[config.mk]
export PLATFORM = asap7
export DESIGN_NAME = change_dispenser
export DESIGN_NICKNAME = d
export VERILOG_FILES = /design/src/rtl/vend_pkg.sv /design/src/rtl/cycle_timer.sv /design/src/rtl/change_dispenser.sv
export SDC_FILE = /design/constraint.sdc
export NUM_CORES = 1
export LEC_CHECK = 0
export ABC_AREA = 1
export BUFFER_PORTS_ARGS = -buffer_cell BUFx3_ASAP7_75t_R
export CORE_UTILIZATION = 50
export CORNER = BC
export DETAILED_ROUTE_END_ITERATION = 16
export GPL_TIMING_DRIVEN = 0
export PLACE_DENSITY = 0.74
export SYNTH_ARGS = -nofsm -noshare
export SYNTH_HDL_FRONTEND = slang
export SYNTH_SLANG_ARGS = --single-unit
[constraint.sdc]
# times in ps, capacitances in fF
create_clock -name clock -period 800 [get_ports clock]
set_clock_uncertainty 5 [all_clocks]
set_input_delay 160 -clock clock [delete_from_list [all_inputs] [get_ports clock]]
set_output_delay 160 -clock clock [all_outputs]
set_load 1 [all_outputs]
[src/rtl/vend_pkg.sv]
// rtl/vend_pkg.sv - shared types and constants for the vending datapath
package vend_pkg;

  typedef enum logic [2:0] {
    S_IDLE  = 3'd0,
    S_EJECT = 3'd1,
    S_WAIT  = 3'd2,
    S_GAP   = 3'd3,
    S_FAULT = 3'd4
  } disp_state_t;

  localparam logic [5:0] COIN_UNIT   = 6'd5;
  localparam logic [5:0] MAX_PENDING = 6'd60;

  localparam logic [3:0] AMT_0  = 4'd0;
  localparam logic [3:0] AMT_5  = 4'd5;
  localparam logic [3:0] AMT_10 = 4'd10;
  localparam logic [3:0] AMT_15 = 4'd15;

  function automatic logic is_legal_amt(input logic [3:0] amt);
    return (amt == AMT_0) || (amt == AMT_5) || (amt == AMT_10) || (amt == AMT_15);
  endfunction

endpackage

[src/rtl/cycle_timer.sv]
// rtl/cycle_timer.sv - loadable down-counter, done when the count reaches zero
module cycle_timer #(
  parameter int W = 4
) (
  input  logic         clock,
  input  logic         reset,
  input  logic         load,
  input  logic [W-1:0] load_val,
  output logic         done
);

  logic [W-1:0] cnt_q;

  always_ff @(posedge clock) begin
    if (reset) begin
      cnt_q <= '0;
    end else if (load) begin
      cnt_q <= load_val;
    end else if (cnt_q != '0) begin
      cnt_q <= cnt_q - 1'b1;
    end
  end

  assign done = (cnt_q == '0);

endmodule

[src/rtl/change_dispenser.sv]
// rtl/change_dispenser.sv - ejects 5-unit coins for pending change via pulse/sense hopper handshake
module change_dispenser
  import vend_pkg::*;
#(
  parameter int PULSE_CYCLES = 4,
  parameter int ACK_TIMEOUT  = 16,
  parameter int GAP_CYCLES   = 2
) (
  input  logic       clock,
  input  logic       reset,
  input  logic       chg_valid,
  input  logic [3:0] chg_amt,
  input  logic       coin_sensed,
  output logic       coin_eject,
  output logic [5:0] pending,
  output logic [7:0] coins_out,
  output logic       busy,
  output logic       fault,
  output logic       bad_amt,
  output logic       overflow
);

  localparam int MAXC = (PULSE_CYCLES > ACK_TIMEOUT) ?
                        ((PULSE_CYCLES > GAP_CYCLES) ? PULSE_CYCLES : GAP_CYCLES) :
                        ((ACK_TIMEOUT > GAP_CYCLES) ? ACK_TIMEOUT : GAP_CYCLES);
  localparam int TW = (MAXC > 1) ? $clog2(MAXC) : 1;

  // The timer is loaded with N-1 so that the state lasts exactly N cycles.
  localparam logic [TW-1:0] EJECT_LOAD = TW'(PULSE_CYCLES - 1);
  localparam logic [TW-1:0] WAIT_LOAD  = TW'(ACK_TIMEOUT - 1);
  localparam logic [TW-1:0] GAP_LOAD   = TW'(GAP_CYCLES - 1);

  disp_state_t state_q, state_d;
  logic [5:0]  pending_q, pending_d;
  logic [7:0]  coins_q, coins_d;
  logic        eject_q, busy_q, fault_q, bad_q, bad_d, ovf_q, ovf_d;

  logic          tmr_load;
  logic [TW-1:0] tmr_val;
  logic          tmr_done;
  logic          dec;
  logic [5:0]    base;
  logic [6:0]    sum;

  cycle_timer #(.W(TW)) u_timer (
    .clock    (clock),
    .reset    (reset),
    .load     (tmr_load),
    .load_val (tmr_val),
    .done     (tmr_done)
  );

  always_comb begin
    state_d  = state_q;
    dec      = 1'b0;
    tmr_load = 1'b0;
    tmr_val  = '0;
    case (state_q)
      S_IDLE:  if (pending_q >= COIN_UNIT) state_d = S_EJECT;
      S_EJECT: if (tmr_done) state_d = S_WAIT;
      S_WAIT: begin
        if (coin_sensed) begin
          state_d = S_GAP;
          dec     = (pending_q >= COIN_UNIT);
        end else if (tmr_done) begin
          state_d = S_FAULT;
        end
      end
      S_GAP:   if (tmr_done) state_d = S_IDLE;
      S_FAULT: state_d = S_FAULT;
      default: state_d = S_IDLE;
    endcase
    if (state_d != state_q) begin
      tmr_load = 1'b1;
      case (state_d)
        S_EJECT: tmr_val = EJECT_LOAD;
        S_WAIT:  tmr_val = WAIT_LOAD;
        S_GAP:   tmr_val = GAP_LOAD;
        default: tmr_val = '0;
      endcase
    end
  end

  // Deposits are judged against the balance after this cycle's coin decrement.
  always_comb begin
    base      = dec ? (pending_q - COIN_UNIT) : pending_q;
    sum       = {1'b0, base} + {3'b000, chg_amt};
    pending_d = base;
    bad_d     = 1'b0;
    ovf_d     = 1'b0;
    if (chg_valid) begin
      if (!is_legal_amt(chg_amt)) begin
        bad_d = 1'b1;
      end else if (chg_amt != AMT_0) begin
        if (sum > {1'b0, MAX_PENDING}) begin
          ovf_d = 1'b1;
        end else begin
          pending_d = sum[5:0];
        end
      end
    end
    coins_d = dec ? (coins_q + 8'd1) : coins_q;
  end

  always_ff @(posedge clock) begin
    if (reset) begin
      state_q   <= S_IDLE;
      pending_q <= '0;
      coins_q   <= '0;
      eject_q   <= 1'b0;
      busy_q    <= 1'b0;
      fault_q   <= 1'b0;
      bad_q     <= 1'b0;
      ovf_q     <= 1'b0;
    end else begin
      state_q   <= state_d;
      pending_q <= pending_d;
      coins_q   <= coins_d;
      eject_q   <= (state_d == S_EJECT);
      busy_q    <= (state_d != S_IDLE) || (pending_d != '0);
      fault_q   <= (state_d == S_FAULT);
      bad_q     <= bad_d;
      ovf_q     <= ovf_d;
    end
  end

  assign coin_eject = eject_q;
  assign pending    = pending_q;
  assign coins_out  = coins_q;
  assign busy       = busy_q;
  assign fault      = fault_q;
  assign bad_amt    = bad_q;
  assign overflow   = ovf_q;

endmodule

# [After elaboration in Yosys (flattened, before gate mapping)]
# Cells that the tools add are included.
[totals] ff_bits=26 in_bits=8 out_inout_bits=19 word_cells=64
[op_classes] n_addsub=4 magnitude_cmp=2 n_eq_ne=12 mux=20 n_bitwise=3 n_reduce_logical=14
[op_table] op="$mux 6" count=5
[op_table] op="$mux 3" count=5
[op_table] op="$pmux 3 s5" count=1
[op_table] op="$eq 3x2->1 const B" count=4
[op_table] op="$mux 4" count=3
[op_table] op="$pmux 4 s3" count=1
[op_table] op="$add 8x1->8 const B" count=1
[op_table] op="$eq 4x4->1 const B" count=2
[op_table] op="$logic_not 4->1" count=2
[op_table] op="$reduce_bool 4->1" count=2
[op_table] op="$add 6x4->7" count=1
[op_table] op="$gt 7x6->1 const B" count=1
[op_table] op="$eq 3x1->1 const B" count=2
[op_table] op="$eq 3x3->1 const B" count=2
[op_table] op="$ge 6x3->1 const B" count=1
[op_table] op="$reduce_bool 6->1" count=1
[op_table] op="$sub 6x3->6 const B" count=1
[op_table] op="$mux 1" count=5
[op_table] op="$eq 4x3->1 const B" count=1
[op_table] op="$logic_or 1x1->1" count=4
[op_table] op="$reduce_or 4->1" count=1
[op_table] op="$sub 4x1->4 const B" count=1
[op_table] op="$logic_not 3->1" count=1
[op_table] op="$ne 3x3->1" count=1
[op_table] op="other kinds (4)" count=6

# [Longest topological paths before layout]
# Gate-level depths: netlist of run 1.
[logic_depth] word_depth=12 mapped_depth=20 depth_no_buf=18

# [Modules after synthesis]
# A second synthesis of run 1 with hierarchy kept.
[hier_totals] cells_unflattened=262 hier_area_um2=29.641
[by_module_without_submodules] mod="change_dispenser" n_inst=1 cells_each=232 area_per_inst_um2=25.719 seq_area_each_um2=6.124
[by_module_without_submodules] mod="cycle_timer" n_inst=1 cells_each=30 area_per_inst_um2=3.922 seq_area_each_um2=1.166

# [Worst setup path before layout of run 1]
# Ideal clock, no wire load.
[synth_timing] kind="input port to flip-flop" startpoint="input coin_sensed" endpoint="register busy_q, in the netlist busy" setup_ps=14.1 t_arrival_ps=417.9 required_time_ps=780.9 path_slack_ps=363.0 path_stages=17 path_buffers=1 path_cell_list="INVx1 NOR2x2 NAND2x2 NAND2x1 AO21x1 BUFx3 FAx1 INVx1 NAND3x1 NAND2x1 NAND2x2 AOI21x1 OAI21x1 NAND3x1 XOR2x2 NOR2x1 AOI21x1"
[synth_between] elab_chain_cells=11 elab_cells_between_ends=14 classes_between="1 x add/sub; 1 x order compare; 9 x mux; 3 x reduce/logical"
[synth_rtl] element="start, declared" line_no="change_dispenser.sv:13" text="input logic coin_sensed,"
[synth_rtl] element="$mux 1" line_no="change_dispenser.sv:62" text="if (coin_sensed) begin"
[synth_rtl] element="$mux 1" line_no="change_dispenser.sv:58" text="case (state_q)"
[synth_rtl] element="$mux 6" line_no="change_dispenser.sv:86" text="base = dec ? (pending_q - COIN_UNIT) : pending_q;"
[synth_rtl] element="$add 6x4->7" line_no="change_dispenser.sv:87" text="sum = {1'b0, base} + {3'b000, chg_amt};"
[synth_rtl] element="$gt 7x6->1" line_no="change_dispenser.sv:95" text="if (sum > {1'b0, MAX_PENDING}) begin"
[synth_rtl] element="$mux 6" line_no="change_dispenser.sv:95"
[synth_rtl] element="$mux 6" line_no="change_dispenser.sv:94" text="end else if (chg_amt != AMT_0) begin"
[synth_rtl] element="$mux 6" line_no="change_dispenser.sv:92" text="if (!is_legal_amt(chg_amt)) begin"
[synth_rtl] element="$mux 6" line_no="change_dispenser.sv:91" text="if (chg_valid) begin"
[synth_rtl] element="$reduce_bool 6->1" line_no="change_dispenser.sv:120" text="busy_q <= (state_d != S_IDLE) || (pending_d != '0);"
[synth_rtl] element="$logic_or 1x1->1 (*)" line_no="change_dispenser.sv:120"
[synth_rtl] element="end signal, assigned" line_no="change_dispenser.sv:120"
[synth_rtl] element="end, declared" line_no="change_dispenser.sv:36" text="logic eject_q, busy_q, fault_q, bad_q, bad_d, ovf_q, ovf_d;"
# Mark *: on every way between the ends. The rest lies on a longest branch, timed or not.
# A chain may end at the register's enable or synchronous reset.

# [Final worst setup path of run 1]
# Ends and elaborated chain as after synthesis.

==> results of run 1 <==
cell type report:
cell class | count | area share (%)
flip-flops and latches | 25 | 21.8
multi-input cells | 168 | 58.1
clock buffers | 4 | 0.871
plain buffers | 5 | 1.39
inverters | 47 | 6.41
well taps | 56 | 4.88
repair buffers | 25 | 6.54
critical path: cells and delay by family:
family | cells | cell delay [ps]
simple gates | 8 | 117
compound gates | 4 | 58
buf+inv | 4 | 55
fa+ha+maj | 1 | 31
xor+xnor | 1 | 27
cells in the mapped netlist (all sizes together) (2+ instances only):
cell type,number
NOR3,8
AOI21,19
OA21,8
NAND3,15
BUF,5
NOR2,23
AND3,18
AO21,8
AND2,9
DFFHQN,25
OAI21,18
INV,47
NAND2,26
XNOR2,2
XOR2,9
final timing paths:
kind,end,slack [ps],depth (start not counted)
hold reg to reg,coins_out[5],38,1
hold / removal,coins_out[5],38,1
setup reg to reg,busy,423,18
setup / recovery,busy,364,18
cells by family after synthesis:
kind of cell               count (synthesis)  synth area share [%]
and+or+nand+nor                          100                  38.0
DFF                                       25                  24.8
AOI/OAI and AO/OA                         56                  21.6
xor gates and xnor gates                  11                  6.01
buffers and inverters                     52                  8.89
adders and majority gates                  1                 0.695
metrics by stage:
stage	util, %	std cells	instance area, um^2
2_1_floorplan	-	245	29.3
3_3_place_gp	57.6	326	33.2
3_5_place_dp	57.6	326	33.2
4_1_cts	58.1	330	33.5
5_1_grt	58.1	330	33.5
6_report	58.1	330	33.5
registers in the layout (all words and copies together) (netlist names):
| signal | flops |
|---|---|
| overflow | 1 |
| state_q | 3 |
| coins_out | 8 |
| coin_eject | 1 |
| bad_amt | 1 |
| pending | 6 |
| busy | 1 |
| u_timer.cnt_q | 4 |
report_power, final:
group / total [W] / internal (W) / switching [W]
Sequential: 0.0000570 / 0.0000532 / 0.00000384
Clock: 0.0000204 / 0.00000673 / 0.0000136
Combinational: 0.0000590 / 0.0000250 / 0.0000340
Total: 0.000136 / 0.0000849 / 0.0000515
routing by layer:
layer | global-route usage [%] | vias up | share of wire [%]
M7 | 0 | - | 0
M6 | 0 | 0 | 0
M5 | 1.09 | 0 | 2.7
M4 | 2.00 | 17 | 6.4
M3 | 13.9 | 80 | 49
M2 | 16.0 | 1094 | 42
M1 | - | 840 | -
==> results by group, run 1 <==
Global routing
  • Largest net degree at the start of global routing: 14
  • GRT overflow: 0
  • Vias in the first global route: 1977
  • First-pass GRT wire length: 827 um
  • GRT Total Usage: 6.85%

Timing
  • Max transition margin: 81.7%
  • RSZ-0062 raised after global routing: false
  • FMAX: 2300 MHz
  • Setup TNS: 0 ps
  • Final hold viol count: 0
  • Slew @ Worst Pin: 58.5 ps
  • Worst setup margin: 364 ps
  • Endpoints failing setup: 0
  • Min Tclk post-route: 436 ps
  • Final worst-path cycle share: 54.5%
  • Hold Slack: 38.2 ps
  • Final Max Tran Viols: 0

Run status
  • Outcome: finished, final reports clean

Critical path
  • CP endpoint kind: flop
  • CP max stage delay: 31 ps
  • CP Max Fanout: 8
  • Critical-path top delay cell: FAx1
  • Critical path arrival: 455 ps
  • Worst path cell trace: BUFx3 -> INVx1 -> NOR2x2 -> NAND2x2 -> NAND2x1 -> AO21x1 -> BUFx3 -> FAx1 -> INVx1 -> NAND3x1 -> NAND2x1 -> NAND2x2 -> AOI21x1 -> OAI21x1 -> NAND3x1 -> XOR2x2 -> NOR2x1 -> AOI21x1
  • Reg2reg start: pending[0]
  • Crit start category: input port
  • Crit path launch: coin_sensed
  • Worst Path Required: 819 ps
  • WS Path Type: in -> reg

Die
  • Die ar.: 93.3 um^2
  • Cell Rows: 28
  • Die height: 9.66 um
  • # IOs: 27
  • Die width: 9.66 um
  • Initial Util: 51.0%
  • Core Area: 57.6 um^2

Route
  • Vias: 2031
  • WL M3: 235 um
  • ANT nets after route: 0
  • Drt total wl: 483 um
  • Vias per std cell: 6.15
  • M4 wire len: 31 um
  • Drc violations: 0
  • Avg WL per Cell: 1.46 um
  • Initial DRC count: 15
  • M2 WL: 203 um
  • Drt pass-1 iters: 2

Logic synthesis
  • Post-synth top area cell: DFFHQNx1
  • Fraction of registers with async set/reset: 0%
  • Yosys top cell area share: 24.8%
  • Synth Cell Area: 29.4 um^2
  • Seq/Total Area, Yosys: 24.8%
  • Yosys cell types: 27
  • Yosys warns: 1
  • Mapped Avg Cell Area: 0.120 um^2
  • FF+latch count, synth: 25
  • Syn Inst Count: 245
  • Ys flop type: DFFHQNx1
  • Synth area leaders: DFFHQNx1 25%, NAND3x1 7.7%, AOI21x1 7.6%, OAI21x1 7.2%, INVx1 6.3%
  • Synthesized Nets: 254

Final layout
  • Filler instances: 327
  • ANT cells: 0
  • Share of cells above drive strength 1: 28.8%
  • Most common cell after layout, fill and taps aside: INVx1
  • Area of the multi-input gates: 19.4 um^2
  • Nets: 284
  • FF/Latch Area: 7.29 um^2
  • Most frequent cells in the layout: 42 x INVx1, 27 x BUFx3, 25 x DFFHQNx1
  • Syn-to-layout area delta: 14.0%

Clock network
  • TritonCTS clock tree: built
  • CTS buffer count: 3
  • Clock Sink Count: 25
  • H-tree Lvls: 1
  • Clk root buf: BUFx2
  • Post-CTS Resized: 0
  • Cts hold-fix bufs: 0
  • Postcts setup bufs: 0
  • CTS max path bufs: 2
  • Worst-Skew Late Latency: 36 ps
  • Clock-pin slew on the worst setup and hold paths: 30 ps

Pwr
  • Final Power: 0.000136 W
  • Peak supply drop: 1.28 mV
  • Power Dens Cells: 4080 mW/mm^2
  • P_leak: 22.0 nW

Flow run
  • Max-cap violations: 0

Worst hold path
  • Hold_sp: coins_out[5]
  • Tightest Hold Check Type: reg -> reg

Placement
  • Dpl hpwl: 404 um
  • GPL Wtd Cong: 0.553
  • Input/output buffers: 25
  • Post-place setup slack: 326 ps
No activity file was read; power rests on OpenSTA's default activity.
==> run 2, diff against run 1 <==
--- a/config.mk
+++ b/config.mk
@@ -11,7 +11,7 @@
 export CORNER = BC
 export DETAILED_ROUTE_END_ITERATION = 16
 export GPL_TIMING_DRIVEN = 0
-export PLACE_DENSITY = 0.74
+export PLACE_DENSITY = 0.76
 export SYNTH_ARGS = -nofsm -noshare
 export SYNTH_HDL_FRONTEND = slang
 export SYNTH_SLANG_ARGS = --single-unit
==> constraint.sdc (replaced) <==
# times in ps, capacitances in fF
create_clock -name clock -period 360 [get_ports clock]
set_clock_uncertainty 5 [all_clocks]
set_input_delay 72 -clock clock [delete_from_list [all_inputs] [get_ports clock]]
set_output_delay 72 -clock clock [all_outputs]
set_load 1 [all_outputs]
==> run 2 against run 1 <==
  * Total power grew to 2.6 times the previous value
  * Via count rose by 3.1%
  * First-iteration DRC count is the same
  * Count of clock-buffer cells in the layout unchanged
  * Clock power grew to 4.1 times the previous value
  * Critical path type is now reg -> reg
  * Largest power group unchanged
==> results by group, run 2 (synthesized netlist as in run 1, its figures left out) <==
Route
  • Vias per std cell: 6.08
  • ANT nets after route: 0
  • Vias: 2093
  • Drt pass-1 iters: 2
  • Initial DRC count: 15
  • WL M3: 250 um
  • M4 wire len: 40 um
  • Drt total wl: 498 um
  • M2 WL: 195 um
  • Drc violations: 0
  • Avg WL per Cell: 1.45 um

Clock network
  • CTS max path bufs: 2
  • Worst-Skew Late Latency: 38 ps
  • H-tree Lvls: 1
  • Cts hold-fix bufs: 0
  • CTS buffer count: 3
  • TritonCTS clock tree: built
  • Clk root buf: BUFx2
  • Clock Sink Count: 25
  • Clock-pin slew on the worst setup and hold paths: 34 ps

Placement
  • Dpl cells: 326
  • Placed cell area: 33.2 um^2
  • Dpl hpwl: 404 um
  • Input/output buffers: 25
  • GPL Wtd Cong: 0.531

Die
  • Die ar.: 93.3 um^2
  • Die height: 9.66 um
  • Initial Util: 51.0%
  • Die width: 9.66 um
  • # IOs: 27
  • Cell Rows: 28
  • Core Area: 57.6 um^2

Final layout
  • Area of the multi-input gates: 19.6 um^2
  • Nets: 298
  • Post-route cell area: 35.3 um^2
  • ANT cells: 0
  • Share of cells above drive strength 1: 34.4%
  • Most frequent cells in the layout: 42 x INVx1, 40 x BUFx3, 20 x NOR2x1, 20 x DFFHQNx1
  • Max FFs per register: 8
  • Filler instances: 320
  • FF/Latch Area: 7.36 um^2
  • Final std cells w/o fill: 344
  • Most common cell after layout, fill and taps aside: INVx1
  • Syn-to-layout area delta: 20.2%

Critical path
  • Worst Path Required: 382 ps
  • Worst r2r dst: busy
  • Critical-path top delay cell: DFFHQNx2
  • CP Max Fanout: 5
  • Reg2reg start: state_q[1]
  • Critical path arrival: 370 ps
  • Reg2reg path depth: 17
  • Crit start category: flop
  • R2r setup slk: 12 ps
  • CP endpoint kind: flop
  • Worst path cell trace: BUFx3 -> NOR2x1 -> NAND3x2 -> NOR2x2 -> NAND2x1 -> AO21x1 -> BUFx3 -> FAx1 -> NAND3x1 -> AOI21x1 -> NAND2x1 -> INVx2 -> OAI21x1 -> NAND3x1 -> XOR2x2 -> NOR2x1 -> AOI21x1
  • WS Path Type: reg -> reg
  • CP max stage delay: 52 ps

Timing
  • Final Max Tran Viols: 0
  • Max transition margin: 83.8%
  • Final worst-path cycle share: 96.8%
  • Endpoints failing setup: 0
  • Min Tclk post-route: 348 ps
  • Final hold viol count: 0
  • FMAX: 2870 MHz
  • Slew @ Worst Pin: 51.7 ps
  • RSZ-0062 raised after global routing: false

Flow run
  • Max-cap violations: 0

Worst hold path
  • Hold_sp: chg_valid
  • Tightest Hold Check Type: in -> reg
  • Worst min-delay path endpoint: bad_amt
  • Hold Path Depth: 2

Global routing
  • GRT Total Usage: 6.94%
  • Largest net degree at the start of global routing: 16
  • Vias in the first global route: 2000
  • First-pass GRT wire length: 832 um
  • GRT overflow: 0

Pwr
  • Sw Ratio: 34.6%
  • P_leak: 24.5 nW
  • Power Dens Cells: 9890 mW/mm^2
  • Flop pwr share: 36.2%
  • Int Pwr: 0.000228 W
  • Net Switching: 0.000121 W
  • Peak supply drop: 2.67 mV
  • Clock group share of total power: 23.8%
  • Comb pwr share: 40.0%

Run status
  • Outcome: finished, final reports clean
-- run 2: cell types whose count changed in the layout (fill, tap and decap cells not counted), sizes merged --
cell,previous run,this run
BUF,34,48
-- run 2: timing repair --
item	4_1_cts	5_1_grt
gates cloned	0	0
setup buffers	9	5
setup endpoints to repair	5	2
gates resized for setup	5	2
hold endpoints to repair	0	0
pin swaps	7	4
-- run 2: power groups by stage --
stage	clock (W)	sequential [W]	combinational, W
floorplan	0	0.000130	0.000114
detailed placement	0	0.000131	0.000131
finish	0.0000830	0.000126	0.000139
global route	0.0000860	0.000127	0.000145
global placement	0	0.000131	0.000130
CTS	0.0000835	0.000126	0.000136
-- run 2: worst max path at each step --
| stage | start | to | slack [ps] | cells past startpoint |
|---|---|---|---|---|
| floorplan | state_q[0] | busy | 8 | 17 |
| global placement | coin_sensed | busy | -23 | 18 |
| detailed placement | coin_sensed | busy | -27 | 18 |
| CTS | state_q[1] | busy | 3 | 18 |
| global route | pending[2] | busy | 0.06 | 18 |
| finish | state_q[1] | busy | 12 | 17 |
-- run 2: layout make-up --
type,count,share of cell area (%)
sequential,25,20.9
tap,56,4.63
buffer,5,1.32
clock buffer,4,1.86
inverter,47,6.07
multi-input combinational,168,55.5
timing repair buffer,39,9.75
-- run 2: metrics by stage --
step	utilization, %	setup TNS, ps	hold slack (ps)	setup slack (ps)	power [W]
finish	61.3	0	34.8	11.5	0.000349
detailed placement	57.6	-96.9	36.6	-27.3	0.000262
global placement	57.6	-72.5	36.6	-22.8	0.000261
floorplan	-	0	35.9	7.92	0.000245
CTS	60.3	0	34.8	2.98	0.000346
global route	61.3	0	33.4	0.0605	0.000358
-- run 2: worst max-delay path: cells and delay by family, from the launching register on --
family                     cells  cell delay, ps
and+or+nand+nor                8             120
xor gates and xnor gates       1              27
AOI/OAI and AO/OA              4              63
adders and majority gates      1              24
DFF                            1              52
buffers and inverters          3              43
-- run 2: layer usage --
layer / global-route usage (%) / vias to the layer above / share of wire (%)
M1: - / 867 / -
M7: 0 / - / 0
M6: 0 / 0 / 0
M4: 2.54 / 14 / 8.0
M2: 15.0 / 1124 / 39
M5: 1.18 / 0 / 2.4
M3: 14.7 / 88 / 50
==> run 3, diff against run 2 <==
--- a/config.mk
+++ b/config.mk
@@ -12,6 +12,7 @@
 export DETAILED_ROUTE_END_ITERATION = 16
 export GPL_TIMING_DRIVEN = 0
 export PLACE_DENSITY = 0.76
+export RECOVER_POWER = 25
 export SYNTH_ARGS = -nofsm -noshare
 export SYNTH_HDL_FRONTEND = slang
 export SYNTH_SLANG_ARGS = --single-unit
==> run 3 against run 2 <==
  * Sequential share of layout area increased by 0.069 points
  * Critical path type unchanged
  * Register-to-register slack about the same
  * Worst hold slack about the same
  * Die area unchanged
  * Count of clock-buffer cells in the layout unchanged
  * Largest power group unchanged
  * Critical endpoint unchanged
==> results by group, run 3 (synthesized netlist as in run 1, its figures left out) <==
Run status
  • Outcome: finished, final reports clean

Final layout
  • Share of cells above drive strength 1: 34.4%
  • ANT cells: 0
  • Fin util: 61.1%
  • Final std cells w/o fill: 344
  • Most frequent cells in the layout: 42 x INVx1, 32 x BUFx3, 20 x NOR2x1, 20 x DFFHQNx1
  • Most common cell after layout, fill and taps aside: INVx1
  • Syn-to-layout area delta: 19.8%
  • Max FFs per register: 8
  • Nets: 298

Route
  • WL M3: 249 um
  • M4 wire len: 36 um
  • Vias: 2088
  • Avg WL per Cell: 1.45 um
  • Initial DRC count: 12
  • Drc violations: 0
  • Drt total wl: 498 um
  • M2 WL: 200 um
  • ANT nets after route: 0
  • Drt pass-1 iters: 2
  • Vias per std cell: 6.07

Critical path
  • Worst Path Required: 382 ps
  • Critical path arrival: 371 ps
  • Crit start category: flop
  • WS Path Type: reg -> reg
  • Reg2reg start: state_q[1]
  • CP Max Fanout: 5
  • Crit path launch: state_q[1]
  • CP endpoint kind: flop

Clock network
  • Worst-Skew Late Latency: 38 ps
  • CTS buffer count: 3
  • Clock Sink Count: 25
  • H-tree Lvls: 1
  • CTS max path bufs: 2
  • Cts hold-fix bufs: 0
  • TritonCTS clock tree: built
  • Clk root buf: BUFx2
  • Clock-pin slew on the worst setup and hold paths: 34 ps

Pwr
  • Int Pwr: 0.000227 W
  • Peak supply drop: 2.67 mV
  • Power Dens Cells: 9900 mW/mm^2
  • Comb pwr share: 39.8%
  • Sw Ratio: 34.7%
  • Flop pwr share: 36.3%
  • Clock group share of total power: 23.9%
  • Net Switching: 0.000121 W
  • P_leak: 24.3 nW

Timing
  • Max transition margin: 83.9%
  • FMAX: 2870 MHz
  • Final Max Tran Viols: 0
  • Final worst-path cycle share: 96.9%
  • Slew @ Worst Pin: 51.6 ps
  • Final hold viol count: 0
  • RSZ-0062 raised after global routing: false
  • Endpoints failing setup: 0
  • Min Tclk post-route: 349 ps

Worst hold path
  • Hold_sp: chg_valid
  • Tightest Hold Check Type: in -> reg

Placement
  • GPL Wtd Cong: 0.531
  • Input/output buffers: 25
  • Dpl cells: 326
  • Dpl hpwl: 404 um

Die
  • Die height: 9.66 um
  • Die ar.: 93.3 um^2
  • Core Area: 57.6 um^2
  • Die width: 9.66 um
  • # IOs: 27
  • Initial Util: 51.0%
  • Cell Rows: 28

Global routing
  • GRT overflow: 0
  • GRT Total Usage: 6.94%
  • Largest net degree at the start of global routing: 16
  • Vias in the first global route: 2000
  • First-pass GRT wire length: 832 um

Flow run
  • Max-cap violations: 0
[run 3: worst paths after layout]
check / to / slack, ps / cells after the start
worst min-delay path: bad_amt / 35 / 2
worst min register to register: coins_out[5] / 38 / 1
worst max register to register: busy / 11 / 17
worst max-delay path: busy / 11 / 17
[run 3: power groups by stage]
stage,logic (W),registers [W],clock network [W]
after floorplan,0.000114,0.000130,0
after CTS,0.000136,0.000126,0.0000835
final,0.000139,0.000126,0.0000831
after global routing,0.000144,0.000127,0.0000860
after detailed placement,0.000131,0.000131,0
after global placement,0.000130,0.000131,0
[run 3: cell type report]
| cell class | count | area, um^2 |
|---|---|---|
| Timing Repair Buffer | 39 | 3.32 |
| Multi-Input combinational cell | 168 | 19.6 |
| Buffer | 5 | 0.467 |
| Clock buffer | 4 | 0.656 |
| Inverter | 47 | 2.14 |
| Tap cell | 56 | 1.63 |
| Sequential cell | 25 | 7.36 |
| Fill cell | 327 | 22.4 |
[run 3: worst max-delay path, cell delays in order, from the launching register on]
cell and delay [ps]:
DFFHQNx2 52, BUFx3 17, NOR2x1 14, NAND3x2 21, NOR2x2 16, NAND2x1 10
AO21x1 14, BUFx3 17, FAx1 24, NAND3x1 22, AOI21x1 15, NAND2x1 16
INVx2 9, OAI21x1 26, NAND3x1 11, XOR2x2 27, NOR2x1 9, AOI21x1 9
[run 3: what timing repair did]
action | 4_1_cts | 5_1_grt
gates cloned | 0 | 0
resized for setup | 5 | 2
pin swaps | 7 | 4
setup buffers | 9 | 5
endpoints found under the setup margin | 5 | 2
[run 3: layer usage]
layer / vias to the layer above / global-route usage, % / share of wire [%]
M2: 1126 / 15.0 / 40
M4: 16 / 2.54 / 7.2
M1: 867 / - / -
M3: 79 / 14.7 / 50
M7: - / 0 / 0
M6: 0 / 0 / 0
M5: 0 / 1.18 / 2.4
[run 3: per-stage QoR]
stage	setup slack (ps)	total power [W]	hold WS [ps]	instance area [um^2]	TNS, ps
final	11.1	0.000348	34.8	35.2	0
after global routing	0.0605	0.000357	33.4	35.2	0
after CTS	2.98	0.000346	34.8	34.7	0
after detailed placement	-27.3	0.000262	36.6	33.2	-96.9
after global placement	-22.8	0.000261	36.6	33.2	-72.5
after floorplan	7.92	0.000245	35.9	29.3	0
